<file path="src/rtl/alu_sequencer_pkg.sv">
// Shared definitions for the ALU command sequencer: opcode encodings, FSM state
// type and a small opcode classifier. Imported by alu_sequencer and alu_cmd_fifo.
package alu_sequencer_pkg;

  localparam int unsigned OpW = 4;

  localparam logic [OpW-1:0] OP_LOAD = 4'd0;
  localparam logic [OpW-1:0] OP_ADD  = 4'd1;
  localparam logic [OpW-1:0] OP_SUB  = 4'd2;
  localparam logic [OpW-1:0] OP_MUL  = 4'd3;
  localparam logic [OpW-1:0] OP_DIV  = 4'd4;
  localparam logic [OpW-1:0] OP_INV  = 4'd5;

  typedef enum logic [1:0] {
    StIdle,
    StFetch,
    StIssue,
    StWait
  } seq_state_e;

  // Opcodes that need an ALU round trip; LOAD and 6..15 retire in FETCH.
  function automatic logic is_alu_op(input logic [OpW-1:0] op);
    return (op >= OP_ADD) && (op <= OP_INV);
  endfunction

endpackage

</file>
<file path="src/rtl/alu_cmd_fifo.sv">
// Command buffer for the ALU sequencer.
//  clock, reset_n : rising-edge clock, synchronous active-low reset
//  flush          : synchronous clear of all entries (wins over push)
//  push / wdata   : write one entry; accepted when not full or when popping
//  pop / rdata    : rdata shows the head entry; pop removes it
//  full, empty    : occupancy flags
//  count          : number of stored entries
// DEPTH must be a power of two so the pointers wrap naturally.
module alu_cmd_fifo #(
  parameter int unsigned WIDTH = 20,
  parameter int unsigned DEPTH = 4
) (
  input  logic                     clock,
  input  logic                     reset_n,
  input  logic                     flush,
  input  logic                     push,
  input  logic                     pop,
  input  logic [WIDTH-1:0]         wdata,
  output logic [WIDTH-1:0]         rdata,
  output logic                     full,
  output logic                     empty,
  output logic [$clog2(DEPTH):0]   count
);

  localparam int unsigned PtrW = $clog2(DEPTH);
  localparam logic [PtrW:0] FullCount = DEPTH[PtrW:0];

  logic [WIDTH-1:0] mem_q [DEPTH];
  logic [PtrW-1:0]  wptr_q;
  logic [PtrW-1:0]  rptr_q;
  logic [PtrW:0]    count_q;
  logic [PtrW:0]    count_d;
  logic             push_en;
  logic             pop_en;

  assign full    = (count_q == FullCount);
  assign empty   = (count_q == '0);
  assign pop_en  = pop & ~empty;
  // A full buffer still takes a write when the head leaves in the same cycle.
  assign push_en = push & (~full | pop_en);

  always_comb begin
    count_d = count_q;
    case ({push_en, pop_en})
      2'b10:   count_d = count_q + 1'b1;
      2'b01:   count_d = count_q - 1'b1;
      default: count_d = count_q;
    endcase
  end

  always_ff @(posedge clock) begin
    if (!reset_n || flush) begin
      wptr_q  <= '0;
      rptr_q  <= '0;
      count_q <= '0;
    end else begin
      if (push_en) wptr_q <= wptr_q + 1'b1;
      if (pop_en)  rptr_q <= rptr_q + 1'b1;
      count_q <= count_d;
    end
  end

  always_ff @(posedge clock) begin
    if (push_en) mem_q[wptr_q] <= wdata;
  end

  assign rdata = mem_q[rptr_q];
  assign count = count_q;

endmodule

</file>
<file path="src/rtl/alu_sequencer.sv">
// Command-stream initiator for the ALU. Buffers (opcode, operand) pairs, issues
// them to the ALU one at a time and keeps the running accumulator, writing each
// ALU result back as the accumulator seen by the next command.
//  clock, reset_n           : rising-edge clock, synchronous active-low reset
//  cmd_valid/cmd_ready      : front-end handshake, cmd_op + cmd_operand payload
//  alu_enable               : one-cycle ALU strobe (ISSUE state only)
//  alu_cmd/alu_acc/alu_operand : ALU inputs, held from ISSUE through WAIT
//  alu_out                  : ALU result, valid ALU_LAT clocks after alu_enable
//  acc                      : architectural accumulator
//  done                     : one-cycle pulse per retired command, aligned with
//                             the cycle in which acc already shows its result
//  busy                     : commands buffered or FSM not idle
//  div_err (optional)       : sticky divide-by-zero flag
// Build option: define ALU_SEQ_DIVZERO_TRAP_EN to trap DIV by zero instead of
// issuing it; the trap flushes the buffer, keeps acc and sets div_err.
module alu_sequencer
  import alu_sequencer_pkg::*;
#(
  parameter int unsigned WIDTH      = 16,
  parameter int unsigned FIFO_DEPTH = 4,
  parameter int unsigned ALU_LAT    = 1
) (
  input  logic             clock,
  input  logic             reset_n,
  input  logic             cmd_valid,
  output logic             cmd_ready,
  input  logic [3:0]       cmd_op,
  input  logic [WIDTH-1:0] cmd_operand,
  output logic             alu_enable,
  output logic [3:0]       alu_cmd,
  output logic [WIDTH-1:0] alu_acc,
  output logic [WIDTH-1:0] alu_operand,
  input  logic [WIDTH-1:0] alu_out,
  output logic [WIDTH-1:0] acc,
  output logic             done,
  output logic             busy
`ifdef ALU_SEQ_DIVZERO_TRAP_EN
  ,
  output logic             div_err
`endif
);

  localparam int unsigned FifoCntW = $clog2(FIFO_DEPTH) + 1;
  localparam logic [2:0]  LastCnt  = 3'(ALU_LAT - 1);

  seq_state_e        state_q, state_d;
  logic [3:0]        cmd_q, cmd_d;
  logic [WIDTH-1:0]  operand_q, operand_d;
  logic [WIDTH-1:0]  acc_q, acc_d;
  logic [2:0]        cnt_q, cnt_d;
  logic              done_q, done_d;

  logic                 fifo_push;
  logic                 fifo_pop;
  logic                 fifo_flush;
  logic                 fifo_full;
  logic                 fifo_empty;
  logic [FifoCntW-1:0]  fifo_count;
  logic [WIDTH+3:0]     fifo_rdata;
  logic [3:0]           head_op;
  logic [WIDTH-1:0]     head_operand;
  logic                 more_after_pop;
  logic                 div_trap;

  assign cmd_ready    = ~fifo_full;
  assign fifo_push    = cmd_valid & cmd_ready;
  assign head_op      = fifo_rdata[WIDTH+3:WIDTH];
  assign head_operand = fifo_rdata[WIDTH-1:0];
  // Something is still queued once the head leaves (including this cycle's push).
  assign more_after_pop = (fifo_count > FifoCntW'(1)) | fifo_push;

`ifdef ALU_SEQ_DIVZERO_TRAP_EN
  assign div_trap = (head_op == OP_DIV) && (head_operand == '0);
`else
  assign div_trap = 1'b0;
`endif

  alu_cmd_fifo #(
    .WIDTH (WIDTH + 4),
    .DEPTH (FIFO_DEPTH)
  ) u_fifo (
    .clock   (clock),
    .reset_n (reset_n),
    .flush   (fifo_flush),
    .push    (fifo_push),
    .pop     (fifo_pop),
    .wdata   ({cmd_op, cmd_operand}),
    .rdata   (fifo_rdata),
    .full    (fifo_full),
    .empty   (fifo_empty),
    .count   (fifo_count)
  );

  always_comb begin
    state_d    = state_q;
    cmd_d      = cmd_q;
    operand_d  = operand_q;
    acc_d      = acc_q;
    cnt_d      = cnt_q;
    done_d     = 1'b0;
    fifo_pop   = 1'b0;
    fifo_flush = 1'b0;

    unique case (state_q)
      StIdle: begin
        if (!fifo_empty) state_d = StFetch;
      end
      StFetch: begin
        fifo_pop  = 1'b1;
        cmd_d     = head_op;
        operand_d = head_operand;
        if (div_trap) begin
          fifo_flush = 1'b1;
          done_d     = 1'b1;
          state_d    = StIdle;
        end else if (is_alu_op(head_op)) begin
          state_d = StIssue;
        end else begin
          if (head_op == OP_LOAD) acc_d = head_operand;
          done_d  = 1'b1;
          state_d = more_after_pop ? StFetch : StIdle;
        end
      end
      StIssue: begin
        cnt_d   = '0;
        state_d = StWait;
      end
      StWait: begin
        if (cnt_q == LastCnt) begin
          acc_d   = alu_out;
          done_d  = 1'b1;
          state_d = (!fifo_empty || fifo_push) ? StFetch : StIdle;
        end else begin
          cnt_d = cnt_q + 1'b1;
        end
      end
      default: state_d = StIdle;
    endcase
  end

  always_ff @(posedge clock) begin
    if (!reset_n) begin
      state_q   <= StIdle;
      cmd_q     <= '0;
      operand_q <= '0;
      acc_q     <= '0;
      cnt_q     <= '0;
      done_q    <= 1'b0;
    end else begin
      state_q   <= state_d;
      cmd_q     <= cmd_d;
      operand_q <= operand_d;
      acc_q     <= acc_d;
      cnt_q     <= cnt_d;
      done_q    <= done_d;
    end
  end

`ifdef ALU_SEQ_DIVZERO_TRAP_EN
  logic div_err_q;

  always_ff @(posedge clock) begin
    if (!reset_n) begin
      div_err_q <= 1'b0;
    end else if ((state_q == StFetch) && div_trap) begin
      div_err_q <= 1'b1;
    end
  end

  assign div_err = div_err_q;
`endif

  // ALU inputs come straight from registers, so they cannot move between
  // ISSUE and the retiring WAIT cycle.
  assign alu_enable  = (state_q == StIssue);
  assign alu_cmd     = cmd_q;
  assign alu_acc     = acc_q;
  assign alu_operand = operand_q;
  assign acc         = acc_q;
  assign done        = done_q;
  assign busy        = ~fifo_empty | (state_q != StIdle);

endmodule

</file>
<file path="config.mk">
export PLATFORM = asap7
export DESIGN_NAME = alu_sequencer
export DESIGN_NICKNAME = d
export VERILOG_FILES = /design/src/rtl/alu_sequencer_pkg.sv /design/src/rtl/alu_cmd_fifo.sv /design/src/rtl/alu_sequencer.sv
export SDC_FILE = /design/constraint.sdc
export NUM_CORES = 1
export LEC_CHECK = 0
export BUFFER_PORTS_ARGS = -buffer_cell BUFx2_ASAP7_75t_R
export CAP_MARGIN = 20
export CORE_ASPECT_RATIO = 1.2
export CORE_MARGIN = 1
export CORE_UTILIZATION = 40
export CORNER = BC
export DETAILED_ROUTE_END_ITERATION = 8
export SYNTH_ARGS = -nofsm -noshare
export SYNTH_HDL_FRONTEND = slang
export SYNTH_HIERARCHICAL = 1
export SYNTH_MINIMUM_KEEP_SIZE = 0
export SYNTH_SLANG_ARGS = --single-unit
</file>
<file path="constraint.sdc">
# times in ps, capacitances in fF
create_clock -name clock -period 590 [get_ports clock]
set_input_delay 59 -clock clock [delete_from_list [all_inputs] [get_ports clock]]
set_output_delay 59 -clock clock [all_outputs]
set_load 5 [all_outputs]
</file>
==> results of run 1 <==
==> logic make-up after synthesis <==
logic type                after synthesis  share of synthesized area, %
DFF                                   131                          42.2
buffers and inverters                 183                          11.4
and+or+nand+nor                       204                          20.0
AOI/OAI and AO/OA                     219                          25.8
other                                   1                        0.0483
xor gates and xnor gates                3                         0.532
==> how the worst min path moves through the flow <==
stage	to	slack, ps	start
2_1_floorplan	u_fifo/mem_q[0][0]$_DFFE_PP_	44	u_fifo/mem_q[0][0]$_DFFE_PP_
3_3_place_gp	u_fifo/mem_q[0][19]$_DFFE_PP_	45	u_fifo/mem_q[0][19]$_DFFE_PP_
3_5_place_dp	u_fifo/mem_q[0][1]$_DFFE_PP_	45	u_fifo/mem_q[0][1]$_DFFE_PP_
4_1_cts	u_fifo/mem_q[2][6]$_DFFE_PP_	14	cmd_operand[6]
5_1_grt	u_fifo/mem_q[2][6]$_DFFE_PP_	13	cmd_operand[6]
6_report	u_fifo/mem_q[2][2]$_DFFE_PP_	17	cmd_operand[2]
==> power by group through the flow <==
stage / clock [mW] / sequential (mW) / combinational (mW)
floorplan: 0 / 0.434 / 0.120
global placement: 0 / 0.438 / 0.139
detailed placement: 0 / 0.438 / 0.140
CTS: 0.371 / 0.428 / 0.141
global route: 0.382 / 0.430 / 0.148
finish: 0.368 / 0.428 / 0.141
==> layer usage <==
layer / vias up / routed length [um]
M3: 282 / 914
M4: 57 / 135
M7: - / 0
M1: 2543 / -
M5: 0 / 54
M2: 3353 / 735
M6: 0 / 0
==> cell type report <==
| cell class | instances | area [um^2] | area share, % |
|---|---|---|---|
| flip-flops and latches | 131 | 38.2 | 37.8 |
| clock buffers | 29 | 5.19 | 5.13 |
| inverters | 112 | 4.93 | 4.87 |
| repair buffers | 98 | 7.20 | 7.12 |
| multi-input cells | 426 | 42.0 | 41.5 |
| clock inverters | 1 | 0.0729 | 0.0721 |
| tie cells | 1 | 0.0437 | 0.0433 |
| well taps | 120 | 3.50 | 3.46 |
==> flip-flops by register name, indices dropped and copies added, names as in the netlist, named ones only <==
signal	count
u_fifo/mem_q	80
acc	16
alu_operand	16
alu_cmd	4
cnt_q	3
u_fifo/count	3
state_q	2
u_fifo/rptr_q	2
u_fifo/wptr_q	2
done	1
==> stage by stage <==
step                hold WS (ps)  cells  util (%)  total power [mW]  instance area [um^2]
floorplan                   44.1    741         -             0.554                  90.5
finish                      16.5    918      45.7             0.937                   101
detailed placement          44.8    888      43.3             0.578                  95.8
global route                13.1    918      45.7             0.960                   101
global placement            44.9    888      43.3             0.577                  95.8
CTS                         14.3    918      45.7             0.940                   101
==> cell usage in the layout, fill, tap and decap left out, types with 3 or more instances in the layout <==
cell / instances
AND2x2: 26
AND3x1: 29
AND4x1: 3
AO21x1: 68
AO221x1: 16
AOI21x1: 3
BUFx10: 16
BUFx2: 97
BUFx3: 4
BUFx4f: 6
DFFHQNx1: 130
INVx1: 111
NAND2x1: 70
NOR2x1: 22
OA211x2: 61
OA21x2: 66
OR2x2: 3
OR3x1: 46
==> out/results.tsv, run 1 <==
metric	value	unit
diodes	0	
dp_slack	195	ps
yosysMostFrequentCell	DFFHQNx1	
yosysTopAreaCellShare	42.2	%
cts_tree	done	
status	completed	
finalCritPeriodShare	66.4	%
yosysWarnings	33	
m2_usage	17.0	%
critPathMaxFanout	21	
vias	6235	
end_kind	flip-flop	
cts_resized	0	
grt_max_degree	54	
yosys-top-cells-count	131 x DFFHQNx1, 111 x INVx1, 70 x NAND2x1, 68 x AO21x1, 66 x OA21x2	
drcViolationCount	0	
grt_use_total	7.71	%
power.ir.vdd_worst	2.48	mV
crit_family	simple AND/OR/NAND/NOR gates	
yosys.area.top_type	DFFHQNx1	
cts_root_buf	BUFx4	
slew_violations	0	
power_frac_clock	39.3	%
fin_ws	198	ps
grt_pass1_vias	5800	
worst_pin_slew	206	ps
cts_made_buffers	17	
area_growth	11.7	%
relSlewSlack	35.5	%
drt_iter0_drc	169	
synth_area_leaders	DFFHQNx1 42%, OA211x2 7.9%, OA21x2 7.4%	
start_util	40.9	%
clock_latency	61	ps
whs_path_depth	2	
clock_path_buffers	2	
die_x	15.7	um
grt_overflow	0	
cp.depth	7	
ios	95	
syn_inst	741	
fmax	2.55	GHz
pwr-share-seq	45.7	%
die_y	18.5	um
routabilityCongestion	0.528	
h-tree-depth	4	
cp_data_arrival_time	444	ps
timing.critical_path.mode_cell	OA211x2	
nFillCells	1175	
coreArea	221	um^2
syn-cell-area	90.5	um^2
crit_buf_inv	1	
p_leak	64.6	nW
power_density	9270	mW/mm^2
die_area	291	um^2
m3_usage	15.8	%
port_buffers	94	
worstSetupPathType	reg2reg	
crit_path_start_kind	flip-flop	
drtAntennaViolNets	0	
setup_viol	0	
vias_per_cell	6.79	
crit_required	642	ps
grt_use_m4	2.41	%
clkTransAtPathRegs	11	ps
final.min_clock_period	392	ps
p_int	0.711	mW
grt_busiest_layer	M2	
row_count	60	
rr_endpoint	acc[14]$_SDFFE_PN0P_	
synthFlopType	DFFHQNx1	
fin_skew	3.46	ps
wl_per_cell	2.00	um
p_sw_share	24.1	%
hp-class	in2reg	
dp_hpwl	1300	um
cts_sinks	131	
path_cells	INVx1 -> OA211x2 -> AO21x1 -> OR3x1 -> OR4x2 -> NAND2x1 -> OA211x2	
drt_wl_total	1840	um
final_nets	826	
drive_gt1_share	36.8	%
drv_cap	0	
p_comb_share	15.0	%
crit_path_end	acc[14]$_SDFFE_PN0P_	
cts_hold_buf	0	
ys_seq_area_share	42.2	%
switchingPower	0.226	mW
dr.pass1.iters	4	
synth-seq-cells	131	
tns	0	ps
cpMaxStageDelayCell	DFFHQNx1	
ys_async_sr_fraction	0	%
synth_fp_nets	780	
synth.distinct_cells	29	
grt_pass1_wl	2880	um
max_stage_delay	83	ps
ff2ff_path_depth	7	
cts_setup_buffers	0	
finalHoldViolations	0	
avgSynthCellArea	0.122	um^2
grt_setup_unrepaired	no	
ff2ff_setup_slack	198	ps
Note: power is estimated with default switching activity, not from simulation.
==> run 2, diff against run 1 <==
==> constraint.sdc (replaced) <==
# times in ps, capacitances in fF
create_clock -name clock -period 400 [get_ports clock]
set_input_delay 40 -clock clock [delete_from_list [all_inputs] [get_ports clock]]
set_output_delay 40 -clock clock [all_outputs]
set_load 5 [all_outputs]
==> run 2 against run 1 <==
Compared with the run above:
- global-route usage fell by 0.15 points
- die area stayed put
- first-iteration DRC count decreased by 1.8%
- total power rose by 55%
- via count grew 1.0%
- highest routed layer unchanged
- critical path depth down 1
- clock power increased by 66%
==> out/results.tsv, run 2 (same netlist as run 1, synthesis figures left out) <==
metric	value	unit
status	completed	
dr.pass1.iters	4	
cts_tree	done	
slew_violations	0	
cts_root_buf	BUFx4	
fin_util	46.8	%
clock_latency	63	ps
end_kind	flip-flop	
cp_data_arrival_time	375	ps
p_leak	66.7	nW
final_nets	848	
die_y	18.5	um
drive_gt1_share	38.7	%
tns	0	ps
area_growth	14.5	%
layout.cells.non_filler	942	
finalHoldViolations	0	
finalCritPeriodShare	80.6	%
routabilityCongestion	0.542	
final_area	104	um^2
coreArea	221	um^2
drv_cap	0	
dp.cells	890	
h-tree-depth	4	
port_buffers	94	
worstSetupPathType	reg2reg	
cts_sinks	131	
dp_slack	74.4	ps
post_dp_cell_area	96.1	um^2
fin_skew	3.97	ps
row_count	60	
grt_max_degree	49	
crit_required	453	ps
dp_hpwl	1260	um
drcViolationCount	0	
power_density	14000	mW/mm^2
grt_pass1_wl	2830	um
wl_per_cell	1.90	um
cts_setup_buffers	0	
vias	6299	
die_area	291	um^2
hp-class	in2reg	
drt_iter0_drc	166	
grt_overflow	0	
grt_use_total	7.56	%
top_register	u_fifo/mem_q	
grt_setup_unrepaired	no	
clkTransAtPathRegs	11	ps
power.ir.vdd_worst	3.28	mV
final_common_cell	DFFHQNx1	
drtAntennaViolNets	0	
die_x	15.7	um
clock_path_buffers	2	
critPathMaxFanout	33	
drt_wl_total	1790	um
cts_made_buffers	17	
final.min_clock_period	322	ps
grt_pass1_vias	5819	
cts_resized	0	
worst_pin_slew	148	ps
vias_per_cell	6.69	
cts_hold_buf	20	
relSlewSlack	53.7	%
largest_reg_flops	80	
setup_viol	0	
mostFrequentLayoutCells	130 x DFFHQNx1, 118 x BUFx2, 111 x INVx1, 70 x NAND2x1, 68 x AO21x1	
ios	95	
diodes	0	
fmax	3.10	GHz
fin_ws	77.8	ps
start_util	40.9	%
crit_path_start_kind	flip-flop	
-- run 2: layer usage --
metal / global-route usage [%] / vias up / wire, um
M7: 0 / - / 0
M6: 0 / 0 / 0
M5: 2.62 / 0 / 61
M4: 2.44 / 65 / 125
M3: 15.1 / 294 / 877
M2: 16.8 / 3351 / 724
M1: - / 2589 / -
-- run 2: stage by stage --
stage | hold slack [ps] | power, mW
finish | 7.73 | 1.45
global route | 4.91 | 1.49
CTS | 6.71 | 1.46
detailed placement | 44.7 | 0.852
global placement | 44.9 | 0.850
floorplan | 44.1 | 0.817
-- run 2: path summary, 6_finish.rpt --
check | start | endpoint | slack (ps) | cells after the start
worst max register to register | flip-flop | acc[4]$_SDFFE_PN0P_ | 78 | 6
worst max-delay path | flip-flop | acc[4]$_SDFFE_PN0P_ | 78 | 6
worst min-delay path | cmd_operand[9] | u_fifo/mem_q[2][9]$_DFFE_PP_ | 8 | 3
worst min register to register | u_fifo/mem_q[0][6]$_DFFE_PP_ | u_fifo/mem_q[0][6]$_DFFE_PP_ | 45 | 2
-- run 2: area by class of cell --
class                           instances  area (um^2)
Tap cell                              120         3.50
Inverter                              112         4.93
Tie cell                                1       0.0437
Timing Repair Buffer                  120         8.89
Multi-Input combinational cell        426         42.0
Clock inverter                          3        0.248
Sequential cell                       131         38.2
Clock buffer                           29         5.82
Fill cell                            1147          118
-- run 2: worst max-delay path, cell delays in order, from the launching register on --
cell	delay (ps)
DFFHQNx2	85
OA211x2	42
AO21x1	22
OR3x1	29
OR4x2	50
NAND2x1	45
OA211x2	31
-- run 2: power breakdown --
part	internal (mW)	total, mW	switching [mW]
Clock	0.409	0.612	0.203
Sequential	0.591	0.630	0.0387
Combinational	0.112	0.213	0.101
==> run 3, diff against run 2 <==
==> constraint.sdc (replaced) <==
# times in ps, capacitances in fF
create_clock -name clock -period 280 [get_ports clock]
set_input_delay 28 -clock clock [delete_from_list [all_inputs] [get_ports clock]]
set_output_delay 28 -clock clock [all_outputs]
set_load 5 [all_outputs]
==> run 3 against run 2 <==
Compared with the run above:
- die area unchanged
- worst hold slack got worse by 5.1 ps
- first-iteration DRC count is 3.6% higher
- global-route usage grew 0.24 points
- register-to-register slack worse by 68 ps
- clock skew decreased by 0.33 ps
- sequential cell count unchanged
- sequential share of layout area down 1.2 points
- combinational power increased by 46%
- routed wire length grew 1.8%
- critical endpoint unchanged
==> out/results.tsv, run 3 (same netlist as run 1, synthesis figures left out) <==
metric	value	unit
start_util	40.9	%
wl_per_cell	1.87	um
drtAntennaViolNets	0	
nFillCells	1194	
cts_root_buf	BUFx4	
die_area	291	um^2
crit_buf_inv	2	
power_density	20400	mW/mm^2
fmax	3.70	GHz
drv_cap	0	
path_cells	BUFx3 -> BUFx6f -> OA211x2 -> AO21x1 -> AO221x1 -> OA211x2	
dp_hpwl	1280	um
setup_viol	0	
critPathMaxFanout	60	
grt_pass1_wl	2940	um
vias	6394	
drt_wl_total	1820	um
coreArea	221	um^2
h-tree-depth	4	
timing.critical_path.mode_cell	OA211x2	
cts_sinks	131	
end_kind	flip-flop	
die_y	18.5	um
grt_pass1_vias	6084	
top_register	u_fifo/mem_q	
pwr-share-seq	41.1	%
hp-class	in2reg	
final_nets	880	
status	completed	
power.ir.vdd_worst	7.11	mV
area_growth	18.3	%
final_common_cell	BUFx2	
drt_iter0_drc	172	
cts_made_buffers	17	
timing.hold.ws	2.65	ps
die_x	15.7	um
crit_path_start_kind	flip-flop	
max_stage_delay	63	ps
power_frac_clock	44.6	%
row_count	60	
ios	95	
crit_required	338	ps
port_buffers	94	
dr.pass1.iters	4	
p_total	2.19	mW
finalCritPeriodShare	96.6	%
drcViolationCount	0	
relSlewSlack	54.4	%
largest_reg_flops	80	
mostFrequentLayoutCells	135 x BUFx2, 130 x DFFHQNx1, 111 x INVx1, 70 x NAND2x1, 68 x AO21x1	
final.min_clock_period	271	ps
slew_violations	0	
cts_setup_buffers	0	
drive_gt1_share	41.0	%
p_comb_share	14.3	%
cpMaxStageDelayCell	DFFHQNx2	
p_sw_share	23.2	%
final_area	107	um^2
clkTransAtPathRegs	12	ps
crit_family	compound AO/OA/AOI/OAI gates	
cp_data_arrival_time	328	ps
p_int	1.68	mW
cts_tree	done	
finalHoldViolations	0	
grt_overflow	0	
grt_max_degree	61	
switchingPower	0.507	mW
dp.cells	902	
layout.cells.non_filler	974	
clock_path_buffers	2	
vias_per_cell	6.56	
routabilityCongestion	0.552	
worst_pin_slew	146	ps
worstSetupPathType	reg2reg	
grt_setup_unrepaired	no	
fin_skew	3.64	ps
clock_latency	61	ps
p_leak	70.6	nW
post_dp_cell_area	97.3	um^2
grt_use_total	7.80	%
diodes	0	
tns	0	ps
[run 3: cell types whose count changed in the layout (fill, tap and decap cells not counted), sizes merged]
cell	delta
BUF	+30
INV	+2
[run 3: what timing repair did]
item                                   CTS  global route
hold buffers                            40             0
endpoints found under the hold margin   77             0
resized for setup                        0             0
[run 3: per-stage QoR]
stage / util [%] / setup slack [ps]
CTS: 48.4 / 15.3
global placement: 44.0 / 15.3
floorplan: - / 2.88
finish: 48.4 / 9.45
detailed placement: 44.0 / 11.9
global route: 48.4 / 6.47
[run 3: power groups by stage]
stage | Combinational, mW | Sequential, mW | Clock, mW
finish | 0.312 | 0.899 | 0.976
global route | 0.328 | 0.903 | 1.01
CTS | 0.313 | 0.899 | 0.985
detailed placement | 0.299 | 0.920 | 0
global placement | 0.297 | 0.920 | 0
floorplan | 0.253 | 0.914 | 0
[run 3: worst paths after layout]
kind / startpoint / endpoint / slack (ps) / depth (start not counted)
worst max register to register: flip-flop / acc[4]$_SDFFE_PN0P_ / 9 / 6
worst min-delay path: cmd_operand[6] / u_fifo/mem_q[1][6]$_DFFE_PP_ / 3 / 4
worst max-delay path: flip-flop / acc[4]$_SDFFE_PN0P_ / 9 / 6
worst min register to register: u_fifo/mem_q[0][5]$_DFFE_PP_ / u_fifo/mem_q[0][5]$_DFFE_PP_ / 45 / 2
[run 3: area by class of cell]
class / instances / area, um^2 / share of cell area, %
clock inverters: 5 / 0.423 / 0.395
inverters: 112 / 4.93 / 4.60
flip-flops and latches: 131 / 38.2 / 35.7
clock buffers: 27 / 6.44 / 6.02
multi-input cells: 426 / 42.0 / 39.2
well taps: 120 / 3.50 / 3.27
repair buffers: 152 / 11.6 / 10.8
tie cells: 1 / 0.0437 / 0.0408
[run 3: worst register-to-register path: stages, from the launching register on]
cell and delay [ps]:
DFFHQNx2 63, BUFx3 27, BUFx6f 19, OA211x2 89
AO21x1 21, AO221x1 23, OA211x2 26
[run 3: layer usage]
layer	global-route usage [%]	wire [um]	vias to the layer above
M1	-	-	2653
M2	17.4	724	3365
M3	15.7	888	318
M4	2.43	148	58
M5	2.56	60	0
M6	0	0	0
M7	0	0	-
